`config.mk`:
```
export PLATFORM = ihp-sg13g2
export DESIGN_NAME = tune_sequencer
export DESIGN_NICKNAME = d
export VERILOG_FILES = /design/src/rtl/tune_pkg.sv /design/src/rtl/tone_gen.sv /design/src/rtl/tune_sequencer.sv
export SDC_FILE = /design/constraint.sdc
export NUM_CORES = 1
export LEC_CHECK = 0
export BUFFER_PORTS_ARGS = -buffer_cell sg13g2_buf_2
export CAP_MARGIN = 5
export CORE_ASPECT_RATIO = 1.75
export CORE_MARGIN = 30
export CORE_UTILIZATION = 40
export CTS_CLUSTER_DIAMETER = 40
export DETAILED_ROUTE_END_ITERATION = 12
export GPL_TIMING_DRIVEN = 0
export PLACE_DENSITY = 0.64
export SLEW_MARGIN = 10
export SYNTH_ARGS = -nofsm -noshare
export SYNTH_HDL_FRONTEND = slang
export SYNTH_SLANG_ARGS = --single-unit
```
`constraint.sdc`:
```
create_clock -name clk -period 5.99 [get_ports clk]
set_input_delay 0.599 -clock clk [delete_from_list [all_inputs] [get_ports clk]]
set_output_delay 0.599 -clock clk [all_outputs]
set_load 0.01 [all_outputs]
```
`src/rtl/tune_pkg.sv`:
```
// Shared definitions for the tune sequencer.
// Holds the ROM note layout, the sequencer state encoding, the start
// addresses of the shipped tunes and the half-period values of the notes
// they use (clk = 50 MHz). The ROM image is built from these constants.
package tune_pkg;

  localparam int DEF_ADDR_W   = 32'sd8;
  localparam int DEF_PERIOD_W = 32'sd20;
  localparam int DEF_DUR_W    = 32'sd16;

  // One ROM word: {last, half_period, duration}
  typedef struct packed {
    logic                    last;
    logic [DEF_PERIOD_W-1:0] half_period;
    logic [DEF_DUR_W-1:0]    duration;
  } note_t;

  typedef enum logic [2:0] {
    IDLE  = 3'd0,
    FETCH = 3'd1,
    LOAD  = 3'd2,
    PLAY  = 3'd3,
    GAP   = 3'd4
  } state_e;

  // Tune start addresses inside the note ROM
  localparam logic [DEF_ADDR_W-1:0] TUNE_START_ADDR = 8'd0;
  localparam logic [DEF_ADDR_W-1:0] TUNE_COIN_ADDR  = 8'd8;
  localparam logic [DEF_ADDR_W-1:0] TUNE_OVER_ADDR  = 8'd16;

  // Half periods in clk cycles at 50 MHz; zero marks a rest
  localparam logic [DEF_PERIOD_W-1:0] HALF_REST = 20'd0;
  localparam logic [DEF_PERIOD_W-1:0] HALF_A4   = 20'd56818;
  localparam logic [DEF_PERIOD_W-1:0] HALF_C5   = 20'd47778;
  localparam logic [DEF_PERIOD_W-1:0] HALF_E5   = 20'd37921;
  localparam logic [DEF_PERIOD_W-1:0] HALF_G5   = 20'd31888;

  // Packs one ROM word
  function automatic note_t mk_note(input logic last,
                                    input logic [DEF_PERIOD_W-1:0] half,
                                    input logic [DEF_DUR_W-1:0] dur);
    note_t n;
    n.last        = last;
    n.half_period = half;
    n.duration    = dur;
    return n;
  endfunction

endpackage

```
`src/rtl/tone_gen.sv`:
```
// Square-wave generator for the buzzer.
// Ports: clk, rst_n (async, active low), restart (start a fresh phase,
// output high first), half_period (cycles per level; 0 = silent),
// out (registered square wave).
module tone_gen #(
  parameter int PERIOD_W = 32'sd20
) (
  input  logic                clk,
  input  logic                rst_n,
  input  logic                restart,
  input  logic [PERIOD_W-1:0] half_period,
  output logic                out
);

  // cnt_q is the 1-based position inside the current level
  logic [PERIOD_W-1:0] cnt_q;
  logic                out_q;

  // Phase counter and registered square-wave level
  always_ff @(posedge clk or negedge rst_n) begin
    if (!rst_n) begin
      cnt_q <= '0;
      out_q <= 1'b0;
    end else if (half_period == '0) begin
      cnt_q <= '0;
      out_q <= 1'b0;
    end else if (restart) begin
      cnt_q <= PERIOD_W'(1);
      out_q <= 1'b1;
    end else if (cnt_q >= half_period) begin
      cnt_q <= PERIOD_W'(1);
      out_q <= ~out_q;
    end else begin
      cnt_q <= cnt_q + PERIOD_W'(1);
    end
  end

  assign out = out_q;

endmodule

```
`src/rtl/tune_sequencer.sv`:
```
// Tune player: walks a note list in an external synchronous ROM and drives
// a square-wave buzzer, with rests, an articulation gap and prioritised
// requests.
// Ports: clk, rst_n (async, active low); req/req_addr/req_prio start
// request; req_ack accept pulse; rom_addr/rom_data note ROM interface
// (data one cycle after address); busy tune in progress; done pulse on
// natural completion; buzzer_out square wave.
module tune_sequencer
  import tune_pkg::*;
#(
  parameter int ADDR_W    = 32'sd8,
  parameter int PERIOD_W  = 32'sd20,
  parameter int DUR_W     = 32'sd16,
  parameter int TICK_DIV  = 32'sd50000,
  parameter int GAP_TICKS = 32'sd10,
  parameter int PRIO_W    = 32'sd2
) (
  input  logic                      clk,
  input  logic                      rst_n,
  input  logic                      req,
  input  logic [ADDR_W-1:0]         req_addr,
  input  logic [PRIO_W-1:0]         req_prio,
  output logic                      req_ack,
  output logic [ADDR_W-1:0]         rom_addr,
  input  logic [PERIOD_W+DUR_W:0]   rom_data,
  output logic                      busy,
  output logic                      done,
  output logic                      buzzer_out
);

  localparam int PRESC_W = (TICK_DIV > 32'sd1) ? $clog2(TICK_DIV) : 32'sd1;
  localparam logic [PRESC_W-1:0] PRESC_LAST = PRESC_W'(TICK_DIV - 32'sd1);
  localparam bit GAP_EN = (GAP_TICKS > 32'sd0);
  localparam logic [DUR_W-1:0] GAP_LAST =
    DUR_W'(GAP_EN ? (GAP_TICKS - 32'sd1) : 32'sd0);

  state_e              state_q, state_d;
  logic [ADDR_W-1:0]   rom_addr_q;
  logic [PRIO_W-1:0]   cur_prio_q;
  logic                busy_q, done_q, ack_q;
  logic                last_q;
  logic [PERIOD_W-1:0] half_q;
  logic [DUR_W-1:0]    dur_q;
  logic [PRESC_W-1:0]  presc_q;
  // Counts elapsed ticks; shared by PLAY (note length) and GAP
  logic [DUR_W-1:0]    tcnt_q;

  logic                tick_s, play_end_s, gap_end_s, note_end_s;
  logic                finish_s, accept_s, tone_restart_s, buzzer_s;
  logic [DUR_W-1:0]    dur_last_s;
  logic [PERIOD_W-1:0] tone_half_s;

  // Tick/end-of-note decode, request acceptance and next state
  always_comb begin
    tick_s     = (presc_q == PRESC_LAST);
    // A zero duration still plays for one tick
    dur_last_s = (dur_q == '0) ? '0 : (dur_q - DUR_W'(1));
    play_end_s = (state_q == PLAY) && tick_s && (tcnt_q == dur_last_s);
    gap_end_s  = (state_q == GAP) && tick_s && (tcnt_q == GAP_LAST);
    note_end_s = GAP_EN ? gap_end_s : play_end_s;
    finish_s   = note_end_s && last_q;
    // Natural completion beats a same-cycle request
    accept_s   = req && ((state_q == IDLE) ||
                         ((req_prio >= cur_prio_q) && !finish_s));
    state_d    = state_q;
    if (accept_s) begin
      state_d = FETCH;
    end else begin
      case (state_q)
        IDLE:  state_d = IDLE;
        FETCH: state_d = LOAD;
        LOAD:  state_d = PLAY;
        PLAY: begin
          if (play_end_s) begin
            state_d = GAP_EN ? GAP : (last_q ? IDLE : FETCH);
          end else begin
            state_d = PLAY;
          end
        end
        GAP: begin
          if (gap_end_s) begin
            state_d = last_q ? IDLE : FETCH;
          end else begin
            state_d = GAP;
          end
        end
        default: state_d = IDLE;
      endcase
    end
    // Tone only sounds while the next cycle is PLAY, so the registered
    // buzzer goes quiet on the very edge that leaves PLAY or accepts a req
    tone_restart_s = (state_q == LOAD);
    tone_half_s    = '0;
    if (state_d == PLAY) begin
      tone_half_s = (state_q == LOAD) ? rom_data[PERIOD_W+DUR_W-1:DUR_W] : half_q;
    end else begin
      tone_half_s = '0;
    end
  end

  // Sequencer state, note registers, prescaler and handshake outputs
  always_ff @(posedge clk or negedge rst_n) begin
    if (!rst_n) begin
      state_q    <= IDLE;
      rom_addr_q <= '0;
      cur_prio_q <= '0;
      busy_q     <= 1'b0;
      done_q     <= 1'b0;
      ack_q      <= 1'b0;
      last_q     <= 1'b0;
      half_q     <= '0;
      dur_q      <= '0;
      presc_q    <= '0;
      tcnt_q     <= '0;
    end else begin
      state_q <= state_d;
      ack_q   <= accept_s;
      busy_q  <= (state_d != IDLE);
      done_q  <= 1'b0;
      if (accept_s) begin
        cur_prio_q <= req_prio;
        rom_addr_q <= req_addr;
      end else begin
        case (state_q)
          LOAD: begin
            last_q  <= rom_data[PERIOD_W+DUR_W];
            half_q  <= rom_data[PERIOD_W+DUR_W-1:DUR_W];
            dur_q   <= rom_data[DUR_W-1:0];
            presc_q <= '0;
            tcnt_q  <= '0;
          end
          PLAY, GAP: begin
            presc_q <= tick_s ? '0 : (presc_q + PRESC_W'(1));
            if (tick_s) begin
              tcnt_q <= tcnt_q + DUR_W'(1);
            end
            // The gap counts its own ticks from zero
            if (play_end_s) begin
              tcnt_q <= '0;
            end
            if (note_end_s) begin
              if (last_q) begin
                done_q     <= 1'b1;
                cur_prio_q <= '0;
              end else begin
                rom_addr_q <= rom_addr_q + ADDR_W'(1);
              end
            end
          end
          default: begin
          end
        endcase
      end
    end
  end

  tone_gen #(
    .PERIOD_W(PERIOD_W)
  ) u_tone (
    .clk        (clk),
    .rst_n      (rst_n),
    .restart    (tone_restart_s),
    .half_period(tone_half_s),
    .out        (buzzer_s)
  );

  assign req_ack    = ack_q;
  assign rom_addr   = rom_addr_q;
  assign busy       = busy_q;
  assign done       = done_q;
  assign buzzer_out = buzzer_s;

endmodule

```
* Word level (Yosys, flattened, before mapping)
Cells that the tools add are included.
** Word-level totals
- Register bits :: 106
- Bits in latches :: 0
- RAM bits :: 0
- Bits in read-only memories :: 0
- Input bits :: 50
- Word-level logic and storage cells :: 87
- Memories :: 0
** Cells by class
- $add $sub $neg :: 5
- Multipliers :: 0
- Divide/modulo/power cells :: 0
- Magnitude comparators :: 2
- Eq/ne operators :: 10
- Shift-type cells :: 0
- Multiplexer cells :: 31
- Bitwise logic cells :: 2
- Reduce and logical (&&, ||, !) cells :: 24
** Operators by type and width (number)
- $mux 20 :: 5
- $mux 16 :: 4
- $pmux 16 s2 :: 2
- $add 16x1->16 const B :: 2
- $mux 8 :: 4
- $add 20x1->20 const B :: 1
- $ge 20x20->1 :: 1
- $logic_not 20->1 :: 1
- $eq 16x16->1 :: 1
- $eq 16x16->1 const B :: 1
- $eq 16x4->1 const B :: 1
- $logic_not 16->1 :: 1
- $sub 16x1->16 const B :: 1
- $pmux 3 s4 :: 1
- $eq 3x2->1 const B :: 3
- $mux 3 :: 3
- $reduce_and 3->1 :: 3
- $add 8x1->8 const B :: 1
- $mux 1 :: 8
- $mux 2 :: 4
- $reduce_bool 2->1 :: 4
- $logic_and 1x1->1 :: 7
- $reduce_bool 3->1 :: 2
- $reduce_and 2->1 :: 2
- other kinds (10) :: 11

* Depth between registers and ports, before layout
Gate-level depths: netlist of the first run.
- Depth after elaboration :: 15
- Gate-level depth with buffers :: 17

* Hierarchy
Synthesis of the first run repeated with hierarchy kept, for this count alone.
** Unflattened totals
- Cell total of the unflattened synthesis :: 851
- Area, all modules :: 12952.7 um^2
** Modules (own cells, without submodules)
- tune_sequencer :: instances 1, cells an instance 642, area each 10035.3 um^2, sequential area each 4164.0 um^2
- tone_gen :: instances 1, cells an instance 209, area each 2917.4 um^2, sequential area each 1028.8 um^2

* Worst setup path after synthesis of the first run
OpenSTA, ideal clock, no wires.
- Path type :: reg-to-reg
- Start :: register dur_q[1]
- End :: register u_tone.out_q, in the netlist u_tone.out
- Setup time :: 122 ps
- Arrival :: 2188 ps
- Setup slack :: 3681 ps
- Stages on the path, launching flop included :: 18
- Cell sequence :: dfrbpq_1 > buf_4 > nor4_2 > nand4_1 > buf_4 > a221oi_1 > a21o_1 > and4_1 > nand4_1 > buf_4 > and2_1 > buf_4 > a21o_1 > and3_1 > o21ai_1 > nor2b_2 > buf_8 > mux2_1
** On the way
- Longest elaborated chain between the ends :: 11
- Elaborated cells between the ends (all ways) :: 14
** Ends and longest elaborated chain
- start, declared :: RTL line tune_sequencer.sv:43 : logic [DUR_W-1:0] dur_q;
- start signal, assigned :: RTL line tune_sequencer.sv:128 : dur_q <= rom_data[DUR_W-1:0];
- $sub 16x1->16 / $logic_not 16->1 (equally long branches) :: RTL line tune_sequencer.sv:57 : dur_last_s = (dur_q == '0) ? '0 : (dur_q - DUR_W'(1));
- $mux 16 (*) :: RTL line tune_sequencer.sv:57
- $eq 16x16->1 (*) :: RTL line tune_sequencer.sv:58 : play_end_s = (state_q == PLAY) && tick_s && (tcnt_q == dur_last_s);
- $logic_and 1x1->1 (*) :: RTL line tune_sequencer.sv:58
- $mux 3 (*) :: RTL line tune_sequencer.sv:74 : if (play_end_s) begin
- $pmux 3 s4 (*) :: RTL line tune_sequencer.sv:69 : case (state_q)
- $mux 3 (*) :: RTL line tune_sequencer.sv:66 : if (accept_s) begin
- $eq 3x2->1 (*) :: RTL line tune_sequencer.sv:94 : if (state_d == PLAY) begin
- $mux 20 (*) :: RTL line tune_sequencer.sv:94
- $ge 20x20->1 / $logic_not 20->1 (equally long branches) :: RTL line tone_gen.sv:30, tone_gen.sv:24
- $reduce_bool 3->1 (no source line) / $mux 1 (equally long branches)
- end signal, assigned :: RTL line tone_gen.sv:32 : out_q <= ~out_q;
- end, declared :: RTL line tone_gen.sv:17 : logic out_q;
Mark *: on every way between the ends. The rest lies on a longest branch, timed or not.
A chain may end at the register's enable or synchronous reset.

* Worst setup path after layout of the first run
- Start :: register state_q[2]
- End :: register u_tone.out_q, in the netlist u_tone.out
** On the way
- Longest elaborated chain between the ends :: 13
- Elaborated cells between the ends (all ways) :: 26
** Ends and longest elaborated chain
- start, declared :: RTL line tune_sequencer.sv:37 : state_e state_q, state_d;
- start signal, assigned :: RTL line tune_sequencer.sv:116 : state_q <= state_d;
- branches (longest 13 deep; another with $ge 20x20->1)
Parallel ways; which one is timed is not known.

==> results of run 1 <==
==> flip-flops by register name, indices dropped and copies added (netlist names) <==
signal        cells
state_q           3
presc_q          16
busy              1
rom_addr          8
dur_q            16
done              1
last_q            1
cur_prio_q        2
tcnt_q           16
req_ack           1
u_tone.out        1
u_tone.cnt_q     20
half_q           20
==> how the worst max path moves through the flow <==
stage | cells after the start | endpoint | from
final | 19 | u_tone.out | state_q[2]
after global routing | 19 | u_tone.out | state_q[2]
after CTS | 19 | u_tone.out | state_q[2]
after detailed placement | 19 | u_tone.out | state_q[2]
after global placement | 16 | u_tone.out | state_q[2]
after floorplan | 17 | u_tone.out | dur_q[1]
==> through the flow <==
| stage | power, mW | instances | hold WS [ns] | area (um^2) |
|---|---|---|---|---|
| global route | 2.83 | 865 | 0.318 | 13200 |
| global placement | 2.05 | 804 | 0.291 | 12200 |
| CTS | 2.71 | 865 | 0.308 | 13200 |
| detailed placement | 2.09 | 842 | 0.296 | 12500 |
| floorplan | 1.84 | 743 | 0.282 | 11600 |
| finish | 2.70 | 865 | 0.312 | 13200 |
==> per-layer routing <==
layer	wire [um]	GRT usage, %
Metal3	9300	8.04
Metal5	0	0
Metal2	14400	18.1
Metal4	1450	0.330
==> report_power, final <==
group / total [mW] / switching (mW) / internal [mW]
clock network: 0.617 / 0.213 / 0.403
registers: 1.29 / 0.0751 / 1.21
logic: 0.796 / 0.450 / 0.346
==> layout by cell type, fill, tap and decap left out, drive strengths merged, types with 14 or more instances in the layout <==
cell type  netlist  layout
a21oi           41      41
and2            25      25
buf             55     171
dfrbpq         106     106
inv             33      39
mux2            48      48
nand2           57      57
nand2b          14      14
nand3           23      23
nand4           26      26
nor2            97      97
nor4            21      21
o21ai           52      52
xnor2           35      35
xor2            28      28
==> synthesized netlist by cell type (all sizes together) <==
cell      n  area (um^2)
nand4    26          283
nor3     13          125
or3       2         25.4
dfrbpq  106         5190
nor2     97          708
nand3    23          209
or2       8         72.6
mux2     48          871
and2     25          227
buf      55          457
a21o      7         88.9
a22oi    13          141
o21ai    52          472
a221oi    2         29.0
nand2    57          421
and4      7          102
xnor2    35          508
nor4     21          272
a21oi    41          372
inv      33          180
nor2b    13          122
or4       3         43.5
and3      8          102
nand3b    6         76.2
xor2     28          406
nand2b   14          127
==> layout make-up <==
| type | count | area share (%) |
|---|---|---|
| clock inverter | 6 | 0.247 |
| multi-input combinational | 549 | 43.8 |
| inverter | 33 | 1.36 |
| clock buffer | 17 | 5.66 |
| sequential | 106 | 39.2 |
| buffer | 55 | 3.45 |
| timing repair buffer | 99 | 6.26 |
==> worst reg2reg max path, stage delays in order, from the launching register on <==
cell,delay [ns]
dfrbpq_1,0.16
buf_1,0.13
nor2b_1,0.07
buf_1,0.18
nand2_1,0.28
buf_1,0.17
buf_1,0.21
buf_1,0.18
buf_1,0.22
a21oi_1,0.25
nand2_1,0.10
a21oi_1,0.08
o21ai_1,0.09
o21ai_1,0.12
and3_1,0.16
nor4_2,0.05
nor2b_2,0.08
buf_8,0.10
buf_1,0.18
mux2_1,0.20
==> kinds of logic (layout without fill, tap and decap cells) <==
group | Yosys count | in the layout | share of synthesized area [%]
AO/OA/AOI/OAI | 115 | 115 | 9.48
XOR/XNOR | 63 | 63 | 7.86
buffers and inverters | 88 | 210 | 5.48
flip-flops | 106 | 106 | 44.6
multiplexers | 48 | 48 | 7.49
AND/OR/NAND/NOR | 323 | 323 | 25.1
==> results_dict.tcl, run 1 <==
set metrics [dict create \
    status "finished, violations left" \
    violations "fanout limit" \
    min_from "half_q[14]" \
    finalHoldViolations 0 \
    fillerInstances 1741 \
    ir_worst_vdd_v 0.00385 \
    r2r_slack_ns 2.87 \
    worstHoldPathCells 2 \
    rsz0062_at_grt "no" \
    p_leak_nw 1030 \
    cts_buffers 17 \
    synthCells 743 \
    max-clock-path-buffers 2 \
    worst_setup_path_start_kind "register" \
    postRouteAntennaNets 0 \
    crit_family "buffers and inverters" \
    crit_path_frequent_cell "buf_1" \
    num_tap_cells 0 \
    timing.max_cap.violations 0 \
    root_buffer "buf_8" \
    n_antenna_cell 0 \
    gp_congestion 0.502 \
    die-width_um 189 \
    crit_path_end_kind "register" \
    critPathMaxStageDelay_ns 0.28 \
    cts.sinks 106 \
    clock_latency_ns 0.30 \
    ys_types 34 \
    hold_end "half_q[14]" \
    core-area_um2 28700 \
    postCtsResizedCells 0 \
    grt_usage_pct 6.32 \
    firstDrtPassIters 5 \
    cts_tree "built" \
    timing.slew.headroom_pct 83.9 \
    die_h_um 286 \
    antenna_found_initial 0 \
    pin_count 62 \
    rows 59 \
    place_ws_ns 2.84 \
    synth.yosys.seq_area_share_pct 44.6 \
    dr_total_vias 5633 \
    finalSetupViolCount 0 \
    drt_wl_total_um 25200 \
    postLayoutCoreUtil_pct 46.2 \
    drv_fanout 1 \
    multi_input_area_um2 5800 \
    reg2reg_to "u_tone.out" \
    ctsHoldBuffers 0 \
    avgSynthCellArea_um2 15.7 \
    powerDensity_nw_per_um2 204 \
    worstRegToRegCells 19 \
    ys_ff_latch 106 \
    ys_warn_count 1 \
    cts_setup_buffers 0 \
    grt_pass1_wl_um 38200 \
    crit_slowest_cell "nand2_1" \
    slew_viol_final 0 \
    wl_per_cell_um 29.1 \
    tightest_slew_ns 0.403 \
    grt_pass1_vias 5399 \
    port_buffers 61 \
    worstSetupPathType "register to register" \
    period_share_pct 52.1 \
    detailedRoute.firstIterationViolations 347 \
    fin_skew_ns 0.00966 \
    seq_area_um2 5190 \
    path_cells "buf_1 -> nor2b_1 -> buf_1 -> nand2_1 -> buf_1 -> buf_1 -> buf_1 -> buf_1 -> a21oi_1 -> nand2_1 -> a21oi_1 -> o21ai_1 -> o21ai_1 -> and3_1 -> nor4_2 -> nor2b_2 -> buf_8 -> buf_1 -> mux2_1" \
    start_util_pct 40.5 \
    fin_tns_setup_ns 0 \
    cp_max_fo 8 \
    num-nets-final 911 \
    grt_max_degree 17 \
    areaGrowthSynthToFinish_pct 13.9 \
    drive_gt1_share_pct 11.1 \
    viasPerCell 6.51 \
    die_area_um2 54000 \
    cp.arrival_ns 3.30 \
    synth_fp_nets 793 \
    netlist_area_um2 11600 \
    r2r_start "state_q[2]" \
    drc 0 \
    fmax_mhz 321 \
    path_buf_inv 8 \
    hpwl_um 20000 \
    hold_path_class "register to register" \
    setup_ws_ns 2.87 \
    grt_overflow 0 \
    path_clk_slew_ns 0.03 \
    crit_required_ns 6.17 \
    finalCriticalPeriod_ns 3.12 \
    cts_max_level 4 \
]
No activity file was read; power rests on OpenSTA's default activity.
==> inputs of run 2 (changes only) <==
==> constraint.sdc (replaced) <==
create_clock -name clk -period 3.1 [get_ports clk]
set_input_delay 0.31 -clock clk [delete_from_list [all_inputs] [get_ports clk]]
set_output_delay 0.31 -clock clk [all_outputs]
set_load 0.01 [all_outputs]
==> run 2 against run 1 <==
Effect of this change: the flow still finishes with violations (fanout limit); register-to-register slack got worse by 2.7 ns; cell area rose by 0.34%; clock-buffer cell count unchanged; global-route usage unchanged; first-iteration DRC count shrank 7.5%; critical path depth decreased by 1; maximum frequency increased by 8.0%; cell count rose by 0.23%; sequential power is 93% higher; setup slack got worse by 2.7 ns; worst hold slack worse by 0.14 ns; non-clock buffer count grew 2; highest routed layer unchanged.
==> results_dict.tcl, run 2 (synthesized netlist as in run 1, its figures left out) <==
set metrics [dict create \
    status "finished, violations left" \
    violations "fanout limit" \
    reg_top3 "half_q (20), u_tone.cnt_q (20)" \
    reg2reg_to "u_tone.out" \
    finalCriticalPeriod_ns 2.89 \
    die-width_um 189 \
    drt_wl_total_um 25200 \
    crit_path_end_kind "register" \
    worst_setup_path_start_kind "register" \
    worstRegToRegCells 18 \
    grt_pass1_wl_um 38200 \
    start_util_pct 40.5 \
    wl_metal4_um 1310 \
    multi_input_area_um2 5830 \
    timing.slew.headroom_pct 83.9 \
    grt_overflow 0 \
    rsz0062_at_grt "no" \
    gp_congestion 0.502 \
    crit_required_ns 3.28 \
    dr_total_vias 5648 \
    fin_skew_ns 0.00902 \
    n_antenna_cell 0 \
    grt_pass1_vias 5399 \
    ir_worst_vdd_v 0.00763 \
    combinationalPowerShare_pct 29.7 \
    p_leak_nw 1030 \
    firstDrtPassIters 5 \
    cts_tree "built" \
    final_cell_mix "dfrbpq_1 (106), nor2_1 (95), buf_1 (84), buf_2 (66), nand2_1 (54)" \
    p_int_mw 3.80 \
    powerDensity_nw_per_um2 394 \
    seq_area_um2 5190 \
    wl_metal3_um 9320 \
    num_tap_cells 0 \
    cp-endpoint "u_tone.out" \
    cp_num_cells 18 \
    switching_share_pct 27.5 \
    port_buffers 61 \
    cp_max_fo 8 \
    cts.sinks 106 \
    pin_count 62 \
    final_cells 867 \
    worstSetupPathType "register to register" \
    r2r_slack_ns 0.21 \
    areaGrowthSynthToFinish_pct 14.2 \
    drive_gt1_share_pct 11.9 \
    clock_latency_ns 0.30 \
    top_layer "Metal4" \
    detailedRoute.firstIterationViolations 321 \
    pwr-share-clk_pct 22.8 \
    critPathMaxStageDelay_ns 0.21 \
    hold_path_class "input pin to register" \
    cts_max_level 4 \
    path_cells "buf_4 -> or4_1 -> buf_1 -> nor3_2 -> mux2_1 -> xor2_1 -> nor4_1 -> nand4_1 -> buf_4 -> nand2_2 -> buf_1 -> o21ai_1 -> and3_1 -> o21ai_1 -> nor2b_2 -> buf_8 -> buf_1 -> mux2_1" \
    r2r_start "dur_q[0]" \
    tightest_slew_ns 0.405 \
    num-nets-final 913 \
    slew_viol_final 0 \
    seqPwrFrac_pct 47.5 \
    wl_per_cell_um 29.1 \
    root_buffer "buf_8" \
    post-place-cells 842 \
    viasPerCell 6.51 \
    max-clock-path-buffers 2 \
    die_area_um2 54000 \
    postLayoutCoreUtil_pct 46.3 \
    crit_family "simple AND/OR/NAND/NOR gates" \
    path_clk_slew_ns 0.03 \
    hpwl_um 20000 \
    grt_max_degree 17 \
    cts_buffers 17 \
    rows 59 \
    crit_path_frequent_cell "buf_1" \
    cp.arrival_ns 3.07 \
    final_common_cell "dfrbpq_1" \
    period_share_pct 93.1 \
    fillerInstances 1740 \
    wl_metal2_um 14600 \
    critPathLaunch "dur_q[0]" \
    power.switching_mw 1.44 \
    finalSetupViolCount 0 \
    path_buf_inv 6 \
    grt_usage_pct 6.32 \
    postRouteAntennaNets 0 \
    fmax_mhz 346 \
    die_h_um 286 \
    drv_fanout 1 \
    crit_slowest_cell "nor4_1" \
    core-area_um2 28700 \
    antenna_found_initial 0 \
    drc 0 \
    finalHoldViolations 0 \
    timing.max_cap.violations 0 \
]
## run 2: metrics by stage
stage                     power, mW  setup TNS [ns]  setup WS, ns  cell area (um^2)  hold slack [ns]
after floorplan                3.56               0         0.791             11600            0.282
after global placement         3.96               0         0.369             12200            0.291
after global routing           5.49               0        0.0158             13300            0.141
final                          5.24               0         0.214             13300            0.168
after CTS                      5.25               0        0.0378             13200            0.141
after detailed placement       4.04         -0.0867       -0.0517             12500            0.296
## run 2: power groups by stage
stage	Combinational, mW	Clock (mW)	Sequential, mW
after detailed placement	1.53	0	2.51
after CTS	1.54	1.21	2.49
after global routing	1.71	1.26	2.52
after floorplan	1.08	0	2.48
after global placement	1.46	0	2.51
final	1.56	1.19	2.49
## run 2: final cells by class
type | instances | share of cell area [%]
clock buffers | 17 | 5.64
flip-flops and latches | 106 | 39.1
inverters | 33 | 1.35
clock inverters | 6 | 0.246
repair buffers | 101 | 6.38
multi-input cells | 549 | 43.9
plain buffers | 55 | 3.44
## run 2: tightest hold or removal path, stage by stage
cell and delay [ns]:
buf_2 0.06, nand2_1 0.03, o21ai_1 0.03
## run 2: metal layers
layer   vias up  track usage (%)
Metal3      176             8.04
Metal5        -                0
Metal4        0            0.330
Metal2     2609             18.1
Metal1     2863                -
## run 2: what timing repair did
item	in CTS	in global routing
setup buffers	0	2
hold buffers	0	0
pin swaps	0	1
endpoints found under the setup margin	15	16
gates resized for setup	1	6
## run 2: how the worst min path moves through the flow
stage | start | to | slack [ns] | cells after the start
floorplan | half_q[10] | half_q[10] | 0.28 | 2
global placement | half_q[14] | half_q[14] | 0.29 | 2
detailed placement | half_q[14] | half_q[14] | 0.30 | 2
CTS | req_addr[4] | rom_addr[4] | 0.14 | 3
global route | req_addr[4] | rom_addr[4] | 0.14 | 3
finish | req_addr[4] | rom_addr[4] | 0.17 | 3
==> inputs of run 3 (changes only) <==
--- a/config.mk
+++ b/config.mk
@@ -5,6 +5,7 @@
 export SDC_FILE = /design/constraint.sdc
 export NUM_CORES = 1
 export LEC_CHECK = 0
+export ABC_AREA = 1
 export BUFFER_PORTS_ARGS = -buffer_cell sg13g2_buf_2
 export CAP_MARGIN = 5
 export CORE_ASPECT_RATIO = 1.75
==> run 3 against run 2 <==
Effect of this change: the flow finishes with violations (fanout limit, setup timing); utilization rose by 3.2 points; sequential power about the same; first-iteration DRC count grew 18%; flip-flop and latch count did not move; clock power about the same; cell count grew 18%; global-route usage is 0.25 points higher.
==> results_dict.tcl, run 3 <==
set metrics [dict create \
    postLayoutCoreUtil_pct 49.5 \
    final_area_um2 14100 \
    drv_fanout 1 \
    max-clock-path-buffers 2 \
    reg_top3 "half_q (20), u_tone.cnt_q (20)" \
    cp_max_fo 8 \
    synth_fp_nets 877 \
    ctsHoldBuffers 0 \
    rows 59 \
    synth.yosys.seq_area_share_pct 45.2 \
    setup_ws_ns -0.102 \
    die-width_um 188 \
    finalSetupViolCount 21 \
    grt_pass1_wl_um 39800 \
    synth.largest_area_cell "dfrbpq_1" \
    pin_count 62 \
    status "finished, violations left" \
    die_area_um2 53500 \
    core-area_um2 28500 \
    hold_end "dur_q[13]" \
    netlist.area_leader.share_pct 45.2 \
    period_share_pct 103 \
    multi_input_area_um2 5520 \
    combinationalPowerShare_pct 29.3 \
    worstHoldPathCells 3 \
    drive_gt1_share_pct 20.7 \
    avgSynthCellArea_um2 13.9 \
    areaGrowthSynthToFinish_pct 22.6 \
    tightest_slew_ns 0.513 \
    seq_area_um2 5200 \
    grt_usage_pct 6.57 \
    postRouteAntennaNets 0 \
    pwr-share-clk_pct 22.7 \
    die_h_um 284 \
    crit_path_frequent_cell "nand2_2" \
    drt_wl_total_um 25900 \
    hold-worst-slack_ns 0.176 \
    port_buffers 61 \
    place_ws_ns -0.670 \
    powerDensity_nw_per_um2 372 \
    hpwl_um 19900 \
    grt_pass1_vias 5890 \
    cts_max_level 4 \
    firstDrtPassIters 4 \
    r2r_start "dur_q[4]" \
    start_util_pct 40.4 \
    slew_viol_final 0 \
    timing.slew.headroom_pct 79.6 \
    ir_worst_vdd_v 0.00550 \
    final_common_cell "nand2_1" \
    netlist_area_um2 11500 \
    synth_area_leaders "dfrbpq_1 (45%), nand2_1 (9.3%), o21ai_1 (7.4%), nor2_1 (6.6%), inv_1 (5.3%)" \
    n_antenna_cell 0 \
    viasPerCell 5.92 \
    path_clk_slew_ns 0.03 \
    min_from "rom_data[13]" \
    p_total_mw 5.25 \
    ys_warn_count 1 \
    detailedRoute.firstIterationViolations 378 \
    num_tap_cells 0 \
    synthCells 827 \
    hold_path_class "input pin to register" \
    finalHoldViolations 0 \
    num-nets-final 1073 \
    fmax_mhz 312 \
    fin_tns_setup_ns -1.55 \
    cts.sinks 106 \
    r2r_slack_ns -0.10 \
    dr_total_vias 6077 \
    place_area_um2 12400 \
    clock_latency_ns 0.30 \
    switching_share_pct 27.7 \
    fin_skew_ns 0.00294 \
    antenna_found_initial 0 \
    crit_required_ns 3.28 \
    seqPwrFrac_pct 47.9 \
    finalCriticalPeriod_ns 3.20 \
    root_buffer "buf_8" \
    worstRegToRegCells 34 \
    synth_most_common_cell "nand2_1" \
    final_cells 1027 \
    synth-main-ff-cell "dfrbpq_1" \
    cp.arrival_ns 3.38 \
    synth_commonest_cells "nand2_1 (148), inv_1 (111), dfrbpq_1 (106), nor2_1 (104), o21ai_1 (94)" \
    worstSetupPathType "register to register" \
    final_cell_mix "nand2_1 (128), inv_1 (115), buf_1 (114), dfrbpq_1 (104)" \
    worst_setup_path_start_kind "register" \
    gp_congestion 0.494 \
    critPathMaxStageDelay_ns 0.20 \
    grt_overflow 0 \
    p_int_mw 3.79 \
    crit_slowest_cell "dfrbpq_1" \
    timing.max_cap.violations 0 \
    rsz0062_at_grt "yes" \
    power.switching_mw 1.46 \
    cts_buffers 17 \
    reg2reg_to "u_tone.out" \
    path_buf_inv 10 \
    cp_num_cells 34 \
    cts_tree "built" \
    wl_per_cell_um 25.2 \
    fillerInstances 1713 \
    ys_types 33 \
    post-place-cells 930 \
    ys_ff_latch 106 \
    crit_path_end_kind "register" \
    drc 0 \
    grt_max_degree 17 \
    violations "fanout limit, setup timing" \
    crit_family "simple AND/OR/NAND/NOR gates" \
    p_leak_nw 973 \
]
==> run 3: cell count changes after synthesis, sizes merged, moves of 15 or more <==
cell   previous run  this run
and2             25         1
nand4            26        11
xor2             28         1
nor3             13        45
nor2             97       114
nand2            57       171
inv              33       116
buf              55        26
mux2             48         7
o21ai            52        94
==> run 3: kinds of logic (layout without fill, tap and decap cells) <==
logic type             after synthesis  after routing  synth area share (%)
AO/OA/AOI/OAI                      131            131                  10.6
XOR/XNOR                            30             30                  3.79
buffers and inverters              142            342                  8.11
flip-flops                         106            106                  45.2
multiplexers                         7              7                  1.10
AND/OR/NAND/NOR                    411            411                  31.3
==> run 3: power by group through the flow <==
stage	logic, mW	clock network [mW]	registers, mW
2_1_floorplan	0.957	0	2.49
6_report	1.54	1.19	2.51
3_5_place_dp	1.31	0	2.53
3_3_place_gp	1.26	0	2.53
4_1_cts	1.45	1.21	2.51
5_1_grt	1.71	1.26	2.55
==> run 3: worst max-delay path by stage <==
stage                        start               end  slack, ns
after floorplan           dur_q[1]        u_tone.out       0.44
after global placement    dur_q[0]        u_tone.out      -0.11
after detailed placement  dur_q[0]        u_tone.out      -0.67
after CTS                 dur_q[0]  u_tone.cnt_q[14]      -0.01
after global routing      dur_q[1]  u_tone.cnt_q[14]      -0.29
final                     dur_q[4]        u_tone.out      -0.10
==> run 3: layout make-up <==
cell class,count,share of cell area (%)
Multi-Input combinational cell,579,39.1
Sequential cell,106,36.9
Timing Repair Buffer,179,11.9
Clock buffer,17,5.32
Inverter,116,4.67
Buffer,24,1.89
Clock inverter,6,0.232
==> run 3: worst reg2reg max path, delay by kind of cell (launching register included) <==
kind / cells / stage delay, ns
AND/OR/NAND/NOR: 23 / 1.89
buffers and inverters: 10 / 0.88
flip-flops: 1 / 0.20
AO/OA/AOI/OAI: 1 / 0.13
==> run 3: per-layer routing <==
metal	track usage, %	vias up	wire length [um]
Metal2	19.3	2746	15200
Metal4	0.108	2	1460
Metal1	-	3140	-
Metal5	0	-	4
Metal3	8.24	189	9180
==> run 3: timing repair <==
action	4_1_cts	5_1_grt
pin swaps	25	39
resized for setup	31	37
endpoints found under the setup margin	21	37
setup buffers	85	11
